`config.mk`:
```
export PLATFORM = ihp-sg13g2
export DESIGN_NAME = button_event_conditioner
export DESIGN_NICKNAME = d
export VERILOG_FILES = /design/src/rtl/button_event_conditioner.sv
export SDC_FILE = /design/constraint.sdc
export NUM_CORES = 1
export LEC_CHECK = 0
export BUFFER_PORTS_ARGS = -buffer_cell sg13g2_buf_4
export CAP_MARGIN = 20
export CELL_PAD_IN_SITES_DETAIL_PLACEMENT = 1
export CELL_PAD_IN_SITES_GLOBAL_PLACEMENT = 1
export CORE_ASPECT_RATIO = 0.5
export CORE_MARGIN = 20
export CORE_UTILIZATION = 40
export DETAILED_ROUTE_END_ITERATION = 10
export GPL_ROUTABILITY_DRIVEN = 0
export HOLD_SLACK_MARGIN = 0.06
export PLACE_DENSITY = 0.78
export RECOVER_POWER = 100
export SLEW_MARGIN = 25
export SYNTH_ARGS = -nofsm -noshare
export SYNTH_HDL_FRONTEND = slang
export SYNTH_SLANG_ARGS = --single-unit
export TNS_END_PERCENT = 30
```
`constraint.sdc`:
```
create_clock -name clk -period 1.36 [get_ports clk]
set_clock_uncertainty 0.2 [all_clocks]
set_input_delay 0.136 -clock clk [delete_from_list [all_inputs] [get_ports clk]]
set_output_delay 0.136 -clock clk [all_outputs]
set_load 0.02 [all_outputs]
```
`src/rtl/button_event_conditioner.sv`:
```
// Purpose: synchronise, debounce and edge-detect push-buttons; queue press events on a one-hot valid/ready channel.
// Latency: clean raw edge -> btn_level/pulse after 2 + DB_CYCLES + 1 clk; press pulse -> event_valid 1 clk later.
// Backpressure: 1-deep event register; while valid & !ready it holds, and new presses are dropped with event_drop.
module button_event_conditioner #(
  parameter int NBTN      = 3,
  parameter int DB_CYCLES = 1_000_000
) (
  input  logic            clk,
  input  logic            rst,
  input  logic [NBTN-1:0] btn_raw,
  output logic [NBTN-1:0] btn_level,
  output logic [NBTN-1:0] btn_press,
  output logic [NBTN-1:0] btn_release,
  output logic            event_valid,
  output logic [NBTN-1:0] event_code,
  input  logic            event_ready,
  output logic            event_drop
);

  // Counter only has to reach DB_CYCLES-1, so $clog2(DB_CYCLES) bits suffice.
  localparam int CW = (DB_CYCLES > 1) ? $clog2(DB_CYCLES) : 1;
  localparam logic [CW-1:0] CNT_MAX = CW'(DB_CYCLES - 1);

  // Debounce states. LOW/RISE report level 0, HIGH/FALL report level 1.
  localparam logic [1:0] ST_LOW  = 2'd0;
  localparam logic [1:0] ST_RISE = 2'd1;
  localparam logic [1:0] ST_HIGH = 2'd2;
  localparam logic [1:0] ST_FALL = 2'd3;

  logic [NBTN-1:0] sync_meta;
  logic [NBTN-1:0] sync_q;

  logic [1:0]      st_q    [NBTN];
  logic [1:0]      st_nxt  [NBTN];
  logic [CW-1:0]   cnt_q   [NBTN];
  logic [CW-1:0]   cnt_nxt [NBTN];
  logic [NBTN-1:0] level_nxt;
  logic [NBTN-1:0] press_nxt;
  logic [NBTN-1:0] release_nxt;

  logic [NBTN-1:0] sel_onehot;
  logic [NBTN-1:0] others;
  logic            any_press;
  logic            can_load;

  // Two-flop synchroniser on every raw button bit.
  always_ff @(posedge clk or negedge rst) begin
    if (!rst) begin
      sync_meta <= '0;
      sync_q    <= '0;
    end else begin
      sync_meta <= btn_raw;
      sync_q    <= sync_meta;
    end
  end

  // Per-button debounce next-state: a level is accepted only after a full stable run.
  always_comb begin
    for (int i = 0; i < NBTN; i++) begin
      st_nxt[i]      = st_q[i];
      cnt_nxt[i]     = cnt_q[i];
      press_nxt[i]   = 1'b0;
      release_nxt[i] = 1'b0;
      case (st_q[i])
        ST_LOW: begin
          if (sync_q[i]) begin
            st_nxt[i]  = ST_RISE;
            cnt_nxt[i] = '0;
          end
        end
        ST_RISE: begin
          if (!sync_q[i]) begin
            st_nxt[i] = ST_LOW;
          end else if (cnt_q[i] == CNT_MAX) begin
            st_nxt[i]    = ST_HIGH;
            press_nxt[i] = 1'b1;
          end else begin
            cnt_nxt[i] = cnt_q[i] + CW'(1);
          end
        end
        ST_HIGH: begin
          if (!sync_q[i]) begin
            st_nxt[i]  = ST_FALL;
            cnt_nxt[i] = '0;
          end
        end
        ST_FALL: begin
          if (sync_q[i]) begin
            st_nxt[i] = ST_HIGH;
          end else if (cnt_q[i] == CNT_MAX) begin
            st_nxt[i]      = ST_LOW;
            release_nxt[i] = 1'b1;
          end else begin
            cnt_nxt[i] = cnt_q[i] + CW'(1);
          end
        end
        default: begin
          st_nxt[i]  = ST_LOW;
          cnt_nxt[i] = '0;
        end
      endcase
      level_nxt[i] = (st_nxt[i] == ST_HIGH) || (st_nxt[i] == ST_FALL);
    end
  end

  // Debounce state, counters and the registered level/pulse outputs.
  always_ff @(posedge clk or negedge rst) begin
    if (!rst) begin
      for (int i = 0; i < NBTN; i++) begin
        st_q[i]  <= ST_LOW;
        cnt_q[i] <= '0;
      end
      btn_level   <= '0;
      btn_press   <= '0;
      btn_release <= '0;
    end else begin
      for (int i = 0; i < NBTN; i++) begin
        st_q[i]  <= st_nxt[i];
        cnt_q[i] <= cnt_nxt[i];
      end
      btn_level   <= level_nxt;
      btn_press   <= press_nxt;
      btn_release <= release_nxt;
    end
  end

  // Lowest-index press wins; any further simultaneous presses are lost.
  assign sel_onehot = btn_press & (~btn_press + NBTN'(1));
  assign others     = btn_press & ~sel_onehot;
  assign any_press  = |btn_press;
  // The register may load when empty or when its current event is being taken this edge.
  assign can_load   = !event_valid || event_ready;

  // One-deep event register; contents are frozen while stalled.
  always_ff @(posedge clk or negedge rst) begin
    if (!rst) begin
      event_valid <= 1'b0;
      event_code  <= '0;
      event_drop  <= 1'b0;
    end else begin
      event_drop <= any_press && (!can_load || (|others));
      if (can_load) begin
        event_valid <= any_press;
        event_code  <= sel_onehot;
      end
    end
  end

endmodule

```
Yosys cells after proc, flatten, opt, wreduce, memory -nomap -nowiden --
Index checks and enable logic that the tools add are counted.
Word-level totals: bits in registers 86, latch bits 0, memory bits (writable) 0, bits in read-only memories 0, bits of input ports 6, output and inout port bits 14, logic and storage cells 122, memories kept 0
Operators by class: add/subtract/negate cells 4, multiply operators 0, div/mod/pow operators 0, $lt $le $gt $ge 0, equality and inequality tests 30, shift-type cells 0, muxes and demuxes 54, bitwise logic cells 4, reduce and logical (&&, ||, !) cells 16
Operators by type and width (number):
- $mux W20 | 15
- $pmux W20 S4 | 3
- $add A20 B1 Y20 const B | 3
- $eq A20 B20 Y1 const B | 3
- $mux W2 | 18
- $eq A2 B2 Y1 const B | 12
- $ne A2 B2 Y1 const B | 12
- $pmux W2 S4 | 3
- $mux W1 | 15
- $reduce_and A4 Y1 | 3
- $and A3 B3 Y3 | 2
- $eq A2 B1 Y1 const B | 3
- $logic_not A2 Y1 | 3
- $not A3 Y3 | 2
- $reduce_or A3 Y1 | 2
- $logic_or A1 B1 Y1 | 5
- $add A3 B1 Y3 const B | 1
- $logic_not A1 Y1 | 2
- $logic_and A1 B1 Y1 | 1

Logic depth before layout (Yosys ltp) --
Gate-level depths: netlist of the first run.
word-level depth 8, mapped depth 9, depth with buffers taken out 6

Least setup slack after synthesis of the first run --
OpenSTA, ideal clock, no wires.
path type register to register, start register cnt_q[1] in the netlist's numbering, end register cnt_q[1] in the netlist's numbering, library setup time 0.123 ns, arrival 1.133 ns, data required time 1.037 ns, slack -0.096 ns, stages on the path, launching flop included 9, buffers on the path 3, period minus slack after synthesis 1.456 ns, cell sequence dfrbpq_1 buf_8 and4_1 buf_2 nand3_1 nor4_2 buf_8 nand2b_1 o21ai_1
On the way: cells in the longest elaborated chain, start to end 4, elaborated cells on any way between the ends 6, those cells by class add/sub (1); eq/ne (1); mux (4)
RTL lines:
- start: declaration | RTL line 35 | logic [CW-1:0] cnt_q [NBTN];
- start signal: indexed assignment | RTL line 119 | cnt_q[i] <= cnt_nxt[i];
- $add A20 B1 Y20 or $eq A20 B20 Y1 (tied branches)
- $mux W20 (*) | RTL line 74, 90
- $mux W20, on equally long branches | RTL line 88, 72
- $pmux W20 S4 (*) | RTL line 64 | case (st_q[i])
Every way passes the cells marked *; elsewhere a longest branch is shown, timed or not. The select of a mux whose other input is x is not followed. A chain may end at the register's enable or synchronous reset.

==> impl_summary.txt, run 1 <==
----------------------------------------------------
[STA]
  Slew @ Worst Pin ... ~0.29 ns
  Tmin final ... between 1 and 1.5 ns
  Number of hold-slack violations in the final timing report ... 0
  Period Utilization, post-route ... 104%
  Total of endpoints with negative setup slack in the final report ... 42
  Number of slew-limit violations in the final report ... 0
  Timing-limited maximum frequency ... 706 MHz
  Worst slew margin relative to its limit ... approximately nine tenths
  Pins over their fanout limit ... 1
  Setup repair after global routing missed its margin ... yes
  Worst hold margin ... roughly 0.11 ns
  Final worst setup slack ... -0.0555 ns

[Worst setup path]
  FF-to-FF setup slack ... -0.06 ns
  Ordered list of cells on the worst path ... buf_8, nand2b_1, or3_1, nor4_2, buf_2, or2_1, buf_1, inv_1
  Worst Setup Start Kind ... register
  Required time at the endpoint of the critical path ... approximately 1.4 ns
  CP max stage cell ... sg13g2_dfrbpq_2
  Crit path max-delay family ... simple AND/OR/NAND/NOR gates
  Classification of the worst setup path ... register to register
  Buffers plus inverters on the worst setup path ... 4
  Critical path's largest stage delay ... 0.19 ns
  Maximum fanout along the worst path ... 4
  Critical path arrival ... approximately 1.4 ns
  Crit end category ... register

[Clocking]
  Clock latency on the worst-skew pair ... roughly 0.30 ns
  H-tree levels ... 4
  Clock transition at path regs ... 0.03 ns
  Worst-case clock buffer depth ... 2
  TritonCTS Buffers ... 17
  Master cell of the clock root buffer ... sg13g2_buf_8
  CTS tree ... built
  Clock sink total ... a little over 80

[Flow run]
  Max-capacitance violation count ... 0

[Route]
  Routed WL ... about 21,000 um
  Iter 0 DRT Violations ... 282
  DRC violation count after routing ... 0
  ANT nets after route ... 0
  First-pass detailed-route iteration total ... 4
  Vias per cell ... around 6.6
  Total via count after detailed routing ... a little under 5,000
  Routed wirelength normalized by instance count ... 29.2 um

[Finish]
  Commonest non-fill, non-tap cell in the layout ... sg13g2_buf_1
  Layout cell share with drive strength beyond 1 ... between 10% and 20%
  Most used cells in the layout excluding fill and tap cells ... sg13g2_buf_1 (138), sg13g2_o21ai_1 (66), sg13g2_dfrbpq_1 (58), sg13g2_inv_1 (50), sg13g2_nand2_1 (37)
  Final standard cell area without fillers ... roughly 0.011 sq mm
  Number of standard cells in the final layout excluding fillers ... 728
  Layout Nets ... ~720
  Antenna diode instance count ... 0
  Area growth from synthesis to final layout ... 26.0%
  Number of filler instances in the final layout ... 1,427

[Global route]
  Number of antenna violations at the first check in global routing ... 0
  Number of global-route vias before repair ... between 4,000 and 5,000
  Global-route wire length before repair ... ~31,000 um
  Aggregate global routing overflow ... 0
  All-layer global routing usage ... between 7 and 8%
  Pin count of the biggest net entering global routing ... 17

[Floorplanning]
  Chip Height ... 144 um
  Well-Tap Cells ... 0
  Die width ... between 200 and 250 um
  Row cnt ... 26
  Total Die Area ... ~0.036 sq mm
  Count of pins on the block boundary ... 20
  Initial Util ... between 40% and 50%
  Placeable core area ... around 0.020 sq mm

[Place]
  Quantity of I/O buffers inserted on ports ... 19
  Placement Cell Area ... about 0.0096 sq mm
  Half-perimeter wire length of the detailed placement result ... around 15,000 um
  DP Cell Count ... about 670

[Yosys]
  Most instantiated flip-flop cell in the synthesis netlist ... sg13g2_dfrbpq_1
  Cell area after synthesis ... between 0.008 and 0.009 sq mm
  Library cell with the largest summed area after synthesis ... sg13g2_dfrbpq_1
  Distinct cells, synth ... 31
  Area fraction of the dominant cell type after synthesis ... a little under half
  Sequential cell area fraction in the yosys report ... 47.0%
  Flip-flop and latch count after synthesis ... 83
  Number of nets in the synthesized netlist ... about 560
  Number of cells produced by synthesis ... 553
  Leading post-synthesis cells by cell area ... sg13g2_dfrbpq_1 (47%), sg13g2_o21ai_1 (6.9%), sg13g2_nand4_1 (3.9%), sg13g2_nand2_1 (3.4%), sg13g2_a21o_1 (3.4%)
  Total number of yosys warnings ... 1
  Synthesized area per cell ... 15.6 sq um

[Power]
  Max IR drop VDD ... about 16 mV
  Power, Total ... 0.00632 W
  PwrDens ... 580 mW/mm^2
  Leakage power total ... ~570 nW

[Run status]
  Run status ... finished, violations left
  Violated checks ... max-fanout violations, negative setup slack

[Hold path]
  Tightest Hold Check Type ... register to register

----------------------------------------------------
[where the power goes]
part,switching (W),internal (W)
logic,0.000178,0.000110
clock network,0.000834,0.00179
registers,0.0000353,0.00338
total,0.00105,0.00527
[worst paths after layout]
path                                           start                  endpoint  depth (start not counted)
max in group asynchronous                        rst     cnt_q[29]$_DFFE_PN0P_                          4
worst min register to register   sync_q[1]$_DFF_PN0_  btn_release[1]$_DFF_PN0_                          1
worst max-delay path            cnt_q[8]$_DFFE_PN0P_         st_q[0]$_DFF_PN0_                          8
worst max register to register  cnt_q[8]$_DFFE_PN0P_         st_q[0]$_DFF_PN0_                          8
min in group asynchronous                        rst  btn_release[0]$_DFF_PN0_                          2
worst min-delay path             sync_q[1]$_DFF_PN0_  btn_release[1]$_DFF_PN0_                          1
[synthesized netlist by cell type (9+ instances only)]
cell / count
sg13g2_o21ai_1: 66
sg13g2_buf_1: 33
sg13g2_nor3_1: 30
sg13g2_buf_2: 9
sg13g2_a21o_1: 23
sg13g2_dfrbpq_1: 83
sg13g2_inv_1: 37
sg13g2_nand2_1: 41
sg13g2_a21oi_1: 16
sg13g2_nand2b_1: 9
sg13g2_nor4_1: 19
sg13g2_nand3_1: 31
sg13g2_nor2_1: 30
sg13g2_or4_1: 12
sg13g2_and2_1: 12
sg13g2_nand4_1: 31
[cell families after synthesis]
family | after synthesis | share of synthesized area (%)
AND/OR/NAND/NOR | 251 | 28.5
AO/OA/AOI/OAI | 112 | 12.9
buffers and inverters | 88 | 8.10
flip-flops | 83 | 47.0
XOR/XNOR | 12 | 2.01
multiplexers | 7 | 1.47
[worst register-to-register path: stages, from the launching register on]
cell             delay, ns
sg13g2_dfrbpq_2       0.19
sg13g2_buf_8          0.08
sg13g2_nand2b_1       0.11
sg13g2_or3_1          0.18
sg13g2_nor4_2         0.17
sg13g2_buf_2          0.13
sg13g2_or2_1          0.12
sg13g2_buf_1          0.10
sg13g2_inv_1          0.03
[stage by stage]
| stage | utilization (%) | worst slack (ns) | setup TNS (ns) |
|---|---|---|---|
| 6_report | 53.5 | -0.0555 | -0.872 |
| 5_1_grt | 53.5 | -0.118 | -4.40 |
| 4_1_cts | 52.9 | -0.0326 | -0.428 |
| 3_5_place_dp | 47.3 | -0.0930 | -1.20 |
| 3_3_place_gp | 47.3 | -0.0181 | -0.0335 |
| 2_1_floorplan | - | -0.0660 | -0.438 |
[sequential cells by signal, indices dropped and copies added (netlist names)]
register and cells:
btn_press 3, btn_release 3, event_valid 1, cnt_q 60, st_q 5, btn_level 1, event_drop 1, sync_meta 3
event_code 3, sync_q 3
[repair_timing]
action / 4_1_cts / 5_1_grt
pin swaps: 22 / 34
hold endpoints to repair: 31 / 0
setup buffers: 10 / 13
hold buffers: 8 / 0
resized for setup: 31 / 40
endpoints found under the setup margin: 55 / 65
[final cells by class]
type                       instances  area (sq um)  share of cell area (%)
inverter                          38           209                    1.91
clock buffer                      17           749                    6.87
clock inverter                    13          70.8                   0.649
timing repair buffer             195          1740                    15.9
sequential                        83          4110                    37.7
multi-input combinational        382          4020                    36.9
[per-layer routing]
layer	GRT usage, %	part of all wire, %	wire length [um]	up-vias
Metal5	0	0.066	14	-
Metal4	0.296	4.5	953	2
Metal3	10.2	37	7950	128
Metal2	20.8	58	12300	2309
Metal1	-	-	-	2365
(Power assumes the default switching activity.)
==> run 2: changes to the inputs <==
SKIP_LAST_GASP = 1   (was not set)
==> run 2 against run 1 <==
- design area is 1.0% lower
- the flow still finishes with violations (max-fanout violations, negative setup slack)
- highest routed layer is now Metal4
- die area stayed put
- via count is 1.6% lower
- count of clock-buffer cells in the layout stayed put
- global-route usage hardly changed
- largest cell class unchanged
- register-to-register slack hardly changed
- critical path depth is 2 lower
==> impl_summary.txt, run 2 (synthesis gave the netlist of run 1 again) <==
----------------------------------------------------
[Floorplanning]
  Count of pins on the block boundary ... 20 (unchanged)
  Die width ... 248 um (unchanged)
  Well-Tap Cells ... 0 (unchanged)
  Row cnt ... 26 (unchanged)
  Chip Height ... 144 um (unchanged)
  Total Die Area ... 0.0357 sq mm (unchanged)
  Placeable core area ... 0.0204 sq mm (unchanged)
  Initial Util ... 42.5% (unchanged)

[Global route]
  Number of antenna violations at the first check in global routing ... 0 (unchanged)
  Number of global-route vias before repair ... 4,806 (+0.021%)
  Global-route wire length before repair ... 31,300 um (about the same)
  All-layer global routing usage ... 7.44% (about the same)
  Pin count of the biggest net entering global routing ... 17 (unchanged)
  Aggregate global routing overflow ... 0 (unchanged)

[Clocking]
  TritonCTS Buffers ... 17 (unchanged)
  H-tree levels ... 4 (unchanged)
  CTS tree ... built
  Clock sink total ... 83 (unchanged)
  Clock latency on the worst-skew pair ... 0.30 ns (about the same)
  Master cell of the clock root buffer ... sg13g2_buf_8
  Worst-case clock buffer depth ... 2 (unchanged)
  Clock transition at path regs ... 0.03 ns (about the same)

[Route]
  Amount of wire on Metal3 after detailed routing ... 7690 um (-3.2%)
  ANT nets after route ... 0 (unchanged)
  Routed wirelength normalized by instance count ... 28.1 um (-3.6%)
  Wire length on Metal4 ... 828 um (-13%)
  Routed WL ... 20,500 um (-3.5%)
  DRC violation count after routing ... 0 (unchanged)
  Vias per cell ... 6.48 (-1.8%)
  Total via count after detailed routing ... 4,725 (-1.6%)
  Highest routed layer ... Metal4
  Iter 0 DRT Violations ... 276 (-2.1%)
  DRT Metal2 WL ... 12,000 um (-2.9%)
  First-pass detailed-route iteration total ... 4 (unchanged)

[Finish]
  Layout cell share with drive strength beyond 1 ... 12.8% (-3.5 points)
  Most used cells in the layout excluding fill and tap cells ... sg13g2_buf_1 (149), sg13g2_o21ai_1 (66), sg13g2_dfrbpq_1 (62), sg13g2_inv_1 (50), sg13g2_nand2_1 (38)
  Most flop-heavy register ... cnt_q
  Antenna diode instance count ... 0 (unchanged)
  Registers with the highest flip-flop counts ... cnt_q: 60 flops, st_q: 5 flops
  Commonest non-fill, non-tap cell in the layout ... sg13g2_buf_1
  Area growth from synthesis to final layout ... 24.7%
  Layout Nets ... 724 (+0.14%)
  Number of flip-flops under the largest register name ... 60 (unchanged)

[Power]
  PwrDens ... 585 mW/mm^2 (+0.80%)
  Leakage power total ... 580 nW (+1.6%)
  Power, Total ... 0.00631 W (-0.22%)
  Max IR drop VDD ... 10.5 mV (-32%)

[Worst setup path]
  Crit end category ... register
  Critical path arrival ... 1.37 ns (-0.03 ns)
  Classification of the worst setup path ... register to register
  Maximum fanout along the worst path ... 4 (unchanged)
  Worst Setup Start Kind ... register
  Required time at the endpoint of the critical path ... 1.31 ns (-0.04 ns)

[STA]
  Final worst setup slack ... -0.0573 ns (-0.00180 ns)
  Tmin final ... 1.42 ns (+0.00180 ns)
  Number of slew-limit violations in the final report ... 0 (unchanged)
  Total of endpoints with negative setup slack in the final report ... 30 (-29%)
  Pins over their fanout limit ... 1 (unchanged)
  Slew @ Worst Pin ... 0.344 ns (+0.0560 ns)
  Setup repair after global routing missed its margin ... yes
  Timing-limited maximum frequency ... 706 MHz (-0.13%)
  Period Utilization, post-route ... 104% (+0.13 points)
  Number of hold-slack violations in the final timing report ... 0 (unchanged)
  Worst slew margin relative to its limit ... 86.3% (-2.2 points)

[Flow run]
  Max-capacitance violation count ... 0 (unchanged)

[Hold path]
  Tightest Hold Check Type ... register to register

[Place]
  Setup slack after placement ... -0.0930 ns (unchanged)
  Half-perimeter wire length of the detailed placement result ... 14,600 um (unchanged)
  Quantity of I/O buffers inserted on ports ... 19 (unchanged)

[Run status]
  Run status ... finished, violations left
  Violated checks ... max-fanout violations, negative setup slack

----------------------------------------------------
run 2: worst max-delay path, stage by stage (launching register included):
cell and delay, ns:
sg13g2_dfrbpq_1 0.21, sg13g2_and3_1 0.18, sg13g2_buf_2 0.12, sg13g2_and2_1 0.10, sg13g2_and4_1 0.15, sg13g2_nand4_1 0.20, sg13g2_nor3_1 0.12
run 2: layout make-up:
type | instances | area (sq um)
sequential | 83 | 4100
timing repair buffer | 196 | 1690
multi-input combinational | 382 | 3970
clock buffer | 17 | 749
inverter | 38 | 209
clock inverter | 13 | 70.8
fill | 1407 | 9590
run 2: routing by layer:
metal | track usage [%] | vias up
Metal2 | 20.7 | 2217
Metal4 | 0.296 | 0
Metal1 | - | 2370
Metal5 | 0 | -
Metal3 | 10.3 | 138
run 2: path summary, 6_finish.rpt:
path | startpoint | endpoint | slack [ns] | depth (start not counted)
hold / removal | sync_q[1]$_DFF_PN0_ | btn_release[1]$_DFF_PN0_ | 0.11 | 1
setup / recovery | cnt_q[21]$_DFFE_PN0P_ | btn_release[1]$_DFF_PN0_ | -0.06 | 6
setup reg to reg | cnt_q[21]$_DFFE_PN0P_ | btn_release[1]$_DFF_PN0_ | -0.06 | 6
hold reg to reg | sync_q[1]$_DFF_PN0_ | btn_release[1]$_DFF_PN0_ | 0.11 | 1
max in group asynchronous | rst | cnt_q[29]$_DFFE_PN0P_ | 0.09 | 4
min in group asynchronous | rst | btn_release[0]$_DFF_PN0_ | 0.33 | 2
run 2: power by group:
group / internal (W) / switching [W]
registers: 0.00338 / 0.0000351
clock network: 0.00179 / 0.000828
logic: 0.000106 / 0.000174
total: 0.00527 / 0.00104
run 2: through the flow:
stage	instance area, sq um	setup TNS (ns)	util, %	cells	hold WS [ns]
CTS	10800	-0.459	52.9	715	0.0969
global placement	9640	-0.0335	47.3	667	-0.0157
floorplan	8650	-0.438	-	553	-0.0318
global route	10800	-4.64	52.9	729	0.131
detailed placement	9640	-1.20	47.3	667	-0.0152
finish	10800	-0.605	52.9	729	0.114
run 2: what timing repair did:
item	CTS	global route
gates resized for setup	27	17
endpoints found under the hold margin	31	0
pin swaps	19	21
hold buffers	8	0
setup buffers	10	15
setup endpoints to repair	55	65
==> run 3: changes to the inputs <==
--- a/constraint.sdc
+++ b/constraint.sdc
@@ -4,2 +4,2 @@
 set_output_delay 0.136 -clock clk [all_outputs]
-set_load 0.02 [all_outputs]
+set_load 0.01 [all_outputs]
==> run 3 against run 2 <==
- the run still ends with max-fanout violations, negative setup slack unresolved
- maximum frequency up 0.40%
- total power about the same
- first-iteration DRC count down 0.36%
- critical path depth unchanged
- count of clock-buffer cells in the layout unchanged
- via count up 0.17%
- combinational power about the same
- clock power about the same
- sequential share of layout area down 0.18 points
- design area up 0.47%
- register-to-register slack about the same
- worst setup slack better by 0.0057 ns
==> impl_summary.txt, run 3 (synthesis gave the netlist of run 1 again) <==
----------------------------------------------------
[Finish]
  Number of filler instances in the final layout ... 1,402 (-0.36%)
  Area growth from synthesis to final layout ... 25.3%
  Layout Nets ... 724 (unchanged)
  Most flop-heavy register ... cnt_q
  Registers with the highest flip-flop counts ... cnt_q: 60 flops, st_q: 5 flops
  Layout cell share with drive strength beyond 1 ... 12.8% (unchanged)
  Number of flip-flops under the largest register name ... 60 (unchanged)
  Antenna diode instance count ... 0 (unchanged)
  Most used cells in the layout excluding fill and tap cells ... sg13g2_buf_1 (142), sg13g2_o21ai_1 (66), sg13g2_dfrbpq_1 (62), sg13g2_inv_1 (50), sg13g2_nand2_1 (38)
  Commonest non-fill, non-tap cell in the layout ... sg13g2_buf_1
  Number of standard cells in the final layout excluding fillers ... 729 (unchanged)

[Route]
  Routed wirelength normalized by instance count ... 28.1 um (about the same)
  Total via count after detailed routing ... 4,733 (+0.17%)
  Amount of wire on Metal3 after detailed routing ... 7710 um (+0.17%)
  Wire length on Metal4 ... 897 um (+8.3%)
  Iter 0 DRT Violations ... 275 (-0.36%)
  Routed WL ... 20,500 um (about the same)
  DRC violation count after routing ... 0 (unchanged)
  ANT nets after route ... 0 (unchanged)
  First-pass detailed-route iteration total ... 4 (unchanged)
  DRT Metal2 WL ... 11,900 um (-0.84%)
  Vias per cell ... 6.49 (+0.17%)

[Floorplanning]
  Placeable core area ... 0.0204 sq mm (unchanged)
  Well-Tap Cells ... 0 (unchanged)
  Count of pins on the block boundary ... 20 (unchanged)
  Total Die Area ... 0.0357 sq mm (unchanged)
  Chip Height ... 144 um (unchanged)
  Die width ... 248 um (unchanged)
  Initial Util ... 42.5% (unchanged)
  Row cnt ... 26 (unchanged)

[STA]
  Pins over their fanout limit ... 1 (unchanged)
  Worst hold margin ... 0.114 ns (-0.000775 ns)
  Final worst setup slack ... -0.0516 ns (+0.00569 ns)
  Timing-limited maximum frequency ... 708 MHz (+0.40%)
  Period Utilization, post-route ... 104% (-0.42 points)
  Tmin final ... 1.41 ns (-0.00569 ns)
  Worst slew margin relative to its limit ... 86.3% (about the same)
  Number of slew-limit violations in the final report ... 0 (unchanged)
  Total of endpoints with negative setup slack in the final report ... 29 (-3.3%)
  Number of hold-slack violations in the final timing report ... 0 (unchanged)
  Setup repair after global routing missed its margin ... yes
  Slew @ Worst Pin ... 0.343 ns (-0.00129 ns)

[Clocking]
  TritonCTS Buffers ... 17 (unchanged)
  Master cell of the clock root buffer ... sg13g2_buf_8
  Clock transition at path regs ... 0.03 ns (about the same)
  H-tree levels ... 4 (unchanged)
  Clock sink total ... 83 (unchanged)
  CTS tree ... built
  Clock latency on the worst-skew pair ... 0.30 ns (about the same)
  Worst-case clock buffer depth ... 2 (unchanged)

[Place]
  DP Cell Count ... 667 (unchanged)
  Half-perimeter wire length of the detailed placement result ... 14,600 um (unchanged)
  Quantity of I/O buffers inserted on ports ... 19 (unchanged)

[Worst setup path]
  Critical path arrival ... 1.37 ns (about the same)
  Worst Setup Start Kind ... register
  Classification of the worst setup path ... register to register
  Required time at the endpoint of the critical path ... 1.31 ns (about the same)
  Crit end category ... register
  Maximum fanout along the worst path ... 4 (unchanged)

[Global route]
  Number of global-route vias before repair ... 4,806 (unchanged)
  Aggregate global routing overflow ... 0 (unchanged)
  Pin count of the biggest net entering global routing ... 17 (unchanged)
  All-layer global routing usage ... 7.44% (unchanged)
  Global-route wire length before repair ... 31,300 um (unchanged)
  Number of antenna violations at the first check in global routing ... 0 (unchanged)

[Power]
  PwrDens ... 582 mW/mm^2 (-0.49%)
  P_int ... 0.00527 W (about the same)
  Switching share of power ... 16.4% (-0.019 points)
  Proportion of power drawn by flip-flops and latches ... 54.1% (about the same)
  Leakage power total ... 578 nW (-0.44%)
  Max IR drop VDD ... 10.5 mV (about the same)
  Switching Power ... 0.00104 W (-0.14%)
  Power share of the clock group ... 41.5% (about the same)
  Logic pwr share ... 4.4% (about the same)

[Hold path]
  Tightest Hold Check Type ... register to register

[Flow run]
  Max-capacitance violation count ... 0 (unchanged)

[Run status]
  Violated checks ... max-fanout violations, negative setup slack
  Run status ... finished, violations left

----------------------------------------------------
==> run 3: worst paths after layout <==
| path | from | end | slack (ns) | depth (start not counted) |
|---|---|---|---|---|
| hold reg to reg | sync_q[1]$_DFF_PN0_ | btn_release[1]$_DFF_PN0_ | 0.11 | 1 |
| max in group asynchronous | rst | cnt_q[29]$_DFFE_PN0P_ | 0.09 | 4 |
| setup reg to reg | cnt_q[21]$_DFFE_PN0P_ | btn_release[1]$_DFF_PN0_ | -0.05 | 6 |
| min in group asynchronous | rst | btn_release[0]$_DFF_PN0_ | 0.33 | 2 |
| hold / removal | sync_q[1]$_DFF_PN0_ | btn_release[1]$_DFF_PN0_ | 0.11 | 1 |
| setup / recovery | cnt_q[21]$_DFFE_PN0P_ | btn_release[1]$_DFF_PN0_ | -0.05 | 6 |
==> run 3: cell type report <==
cell class | count | area (sq um) | area share, %
repair buffers | 196 | 1740 | 16.1
multi-input cells | 382 | 3970 | 36.6
inverters | 38 | 209 | 1.92
clock inverters | 13 | 70.8 | 0.653
flip-flops and latches | 83 | 4100 | 37.9
clock buffers | 17 | 749 | 6.91
==> run 3: metrics by stage <==
stage | util, % | worst slack [ns] | area, sq um | TNS [ns] | power (W)
5_1_grt | 53.2 | -0.126 | 10800 | -4.64 | 0.00647
6_report | 53.2 | -0.0516 | 10800 | -0.582 | 0.00631
2_1_floorplan | - | -0.0660 | 8650 | -0.438 | 0.00356
3_5_place_dp | 47.3 | -0.0930 | 9640 | -1.20 | 0.00369
4_1_cts | 52.9 | -0.0326 | 10800 | -0.459 | 0.00633
3_3_place_gp | 47.3 | -0.0181 | 9640 | -0.0335 | 0.00368
==> run 3: power groups by stage <==
stage / combinational [W] / clock (W) / sequential, W
2_1_floorplan: 0.000141 / 0 / 0.00342
3_3_place_gp: 0.000247 / 0 / 0.00343
3_5_place_dp: 0.000260 / 0 / 0.00343
4_1_cts: 0.000282 / 0.00265 / 0.00341
5_1_grt: 0.000305 / 0.00275 / 0.00342
6_report: 0.000280 / 0.00262 / 0.00341
==> run 3: what timing repair did <==
item / in CTS / in global routing
gates resized for setup: 27 / 17
pin swaps: 19 / 21
hold endpoints to repair: 31 / 0
hold buffers: 8 / 0
setup buffers: 10 / 15
setup endpoints to repair: 55 / 65
==> run 3: routing by layer <==
layer | vias up | track usage [%] | share of wire [%]
Metal1 | 2370 | - | -
Metal2 | 2215 | 20.7 | 58
Metal3 | 148 | 10.3 | 38
Metal4 | 0 | 0.296 | 4.4
Metal5 | - | 0 | 0
==> run 3: critical path: stages, from the launching register on <==
cell and delay [ns]:
sg13g2_dfrbpq_1 0.21, sg13g2_and3_1 0.18, sg13g2_buf_2 0.12, sg13g2_and2_1 0.10
sg13g2_and4_1 0.15, sg13g2_nand4_1 0.20, sg13g2_nor3_1 0.12
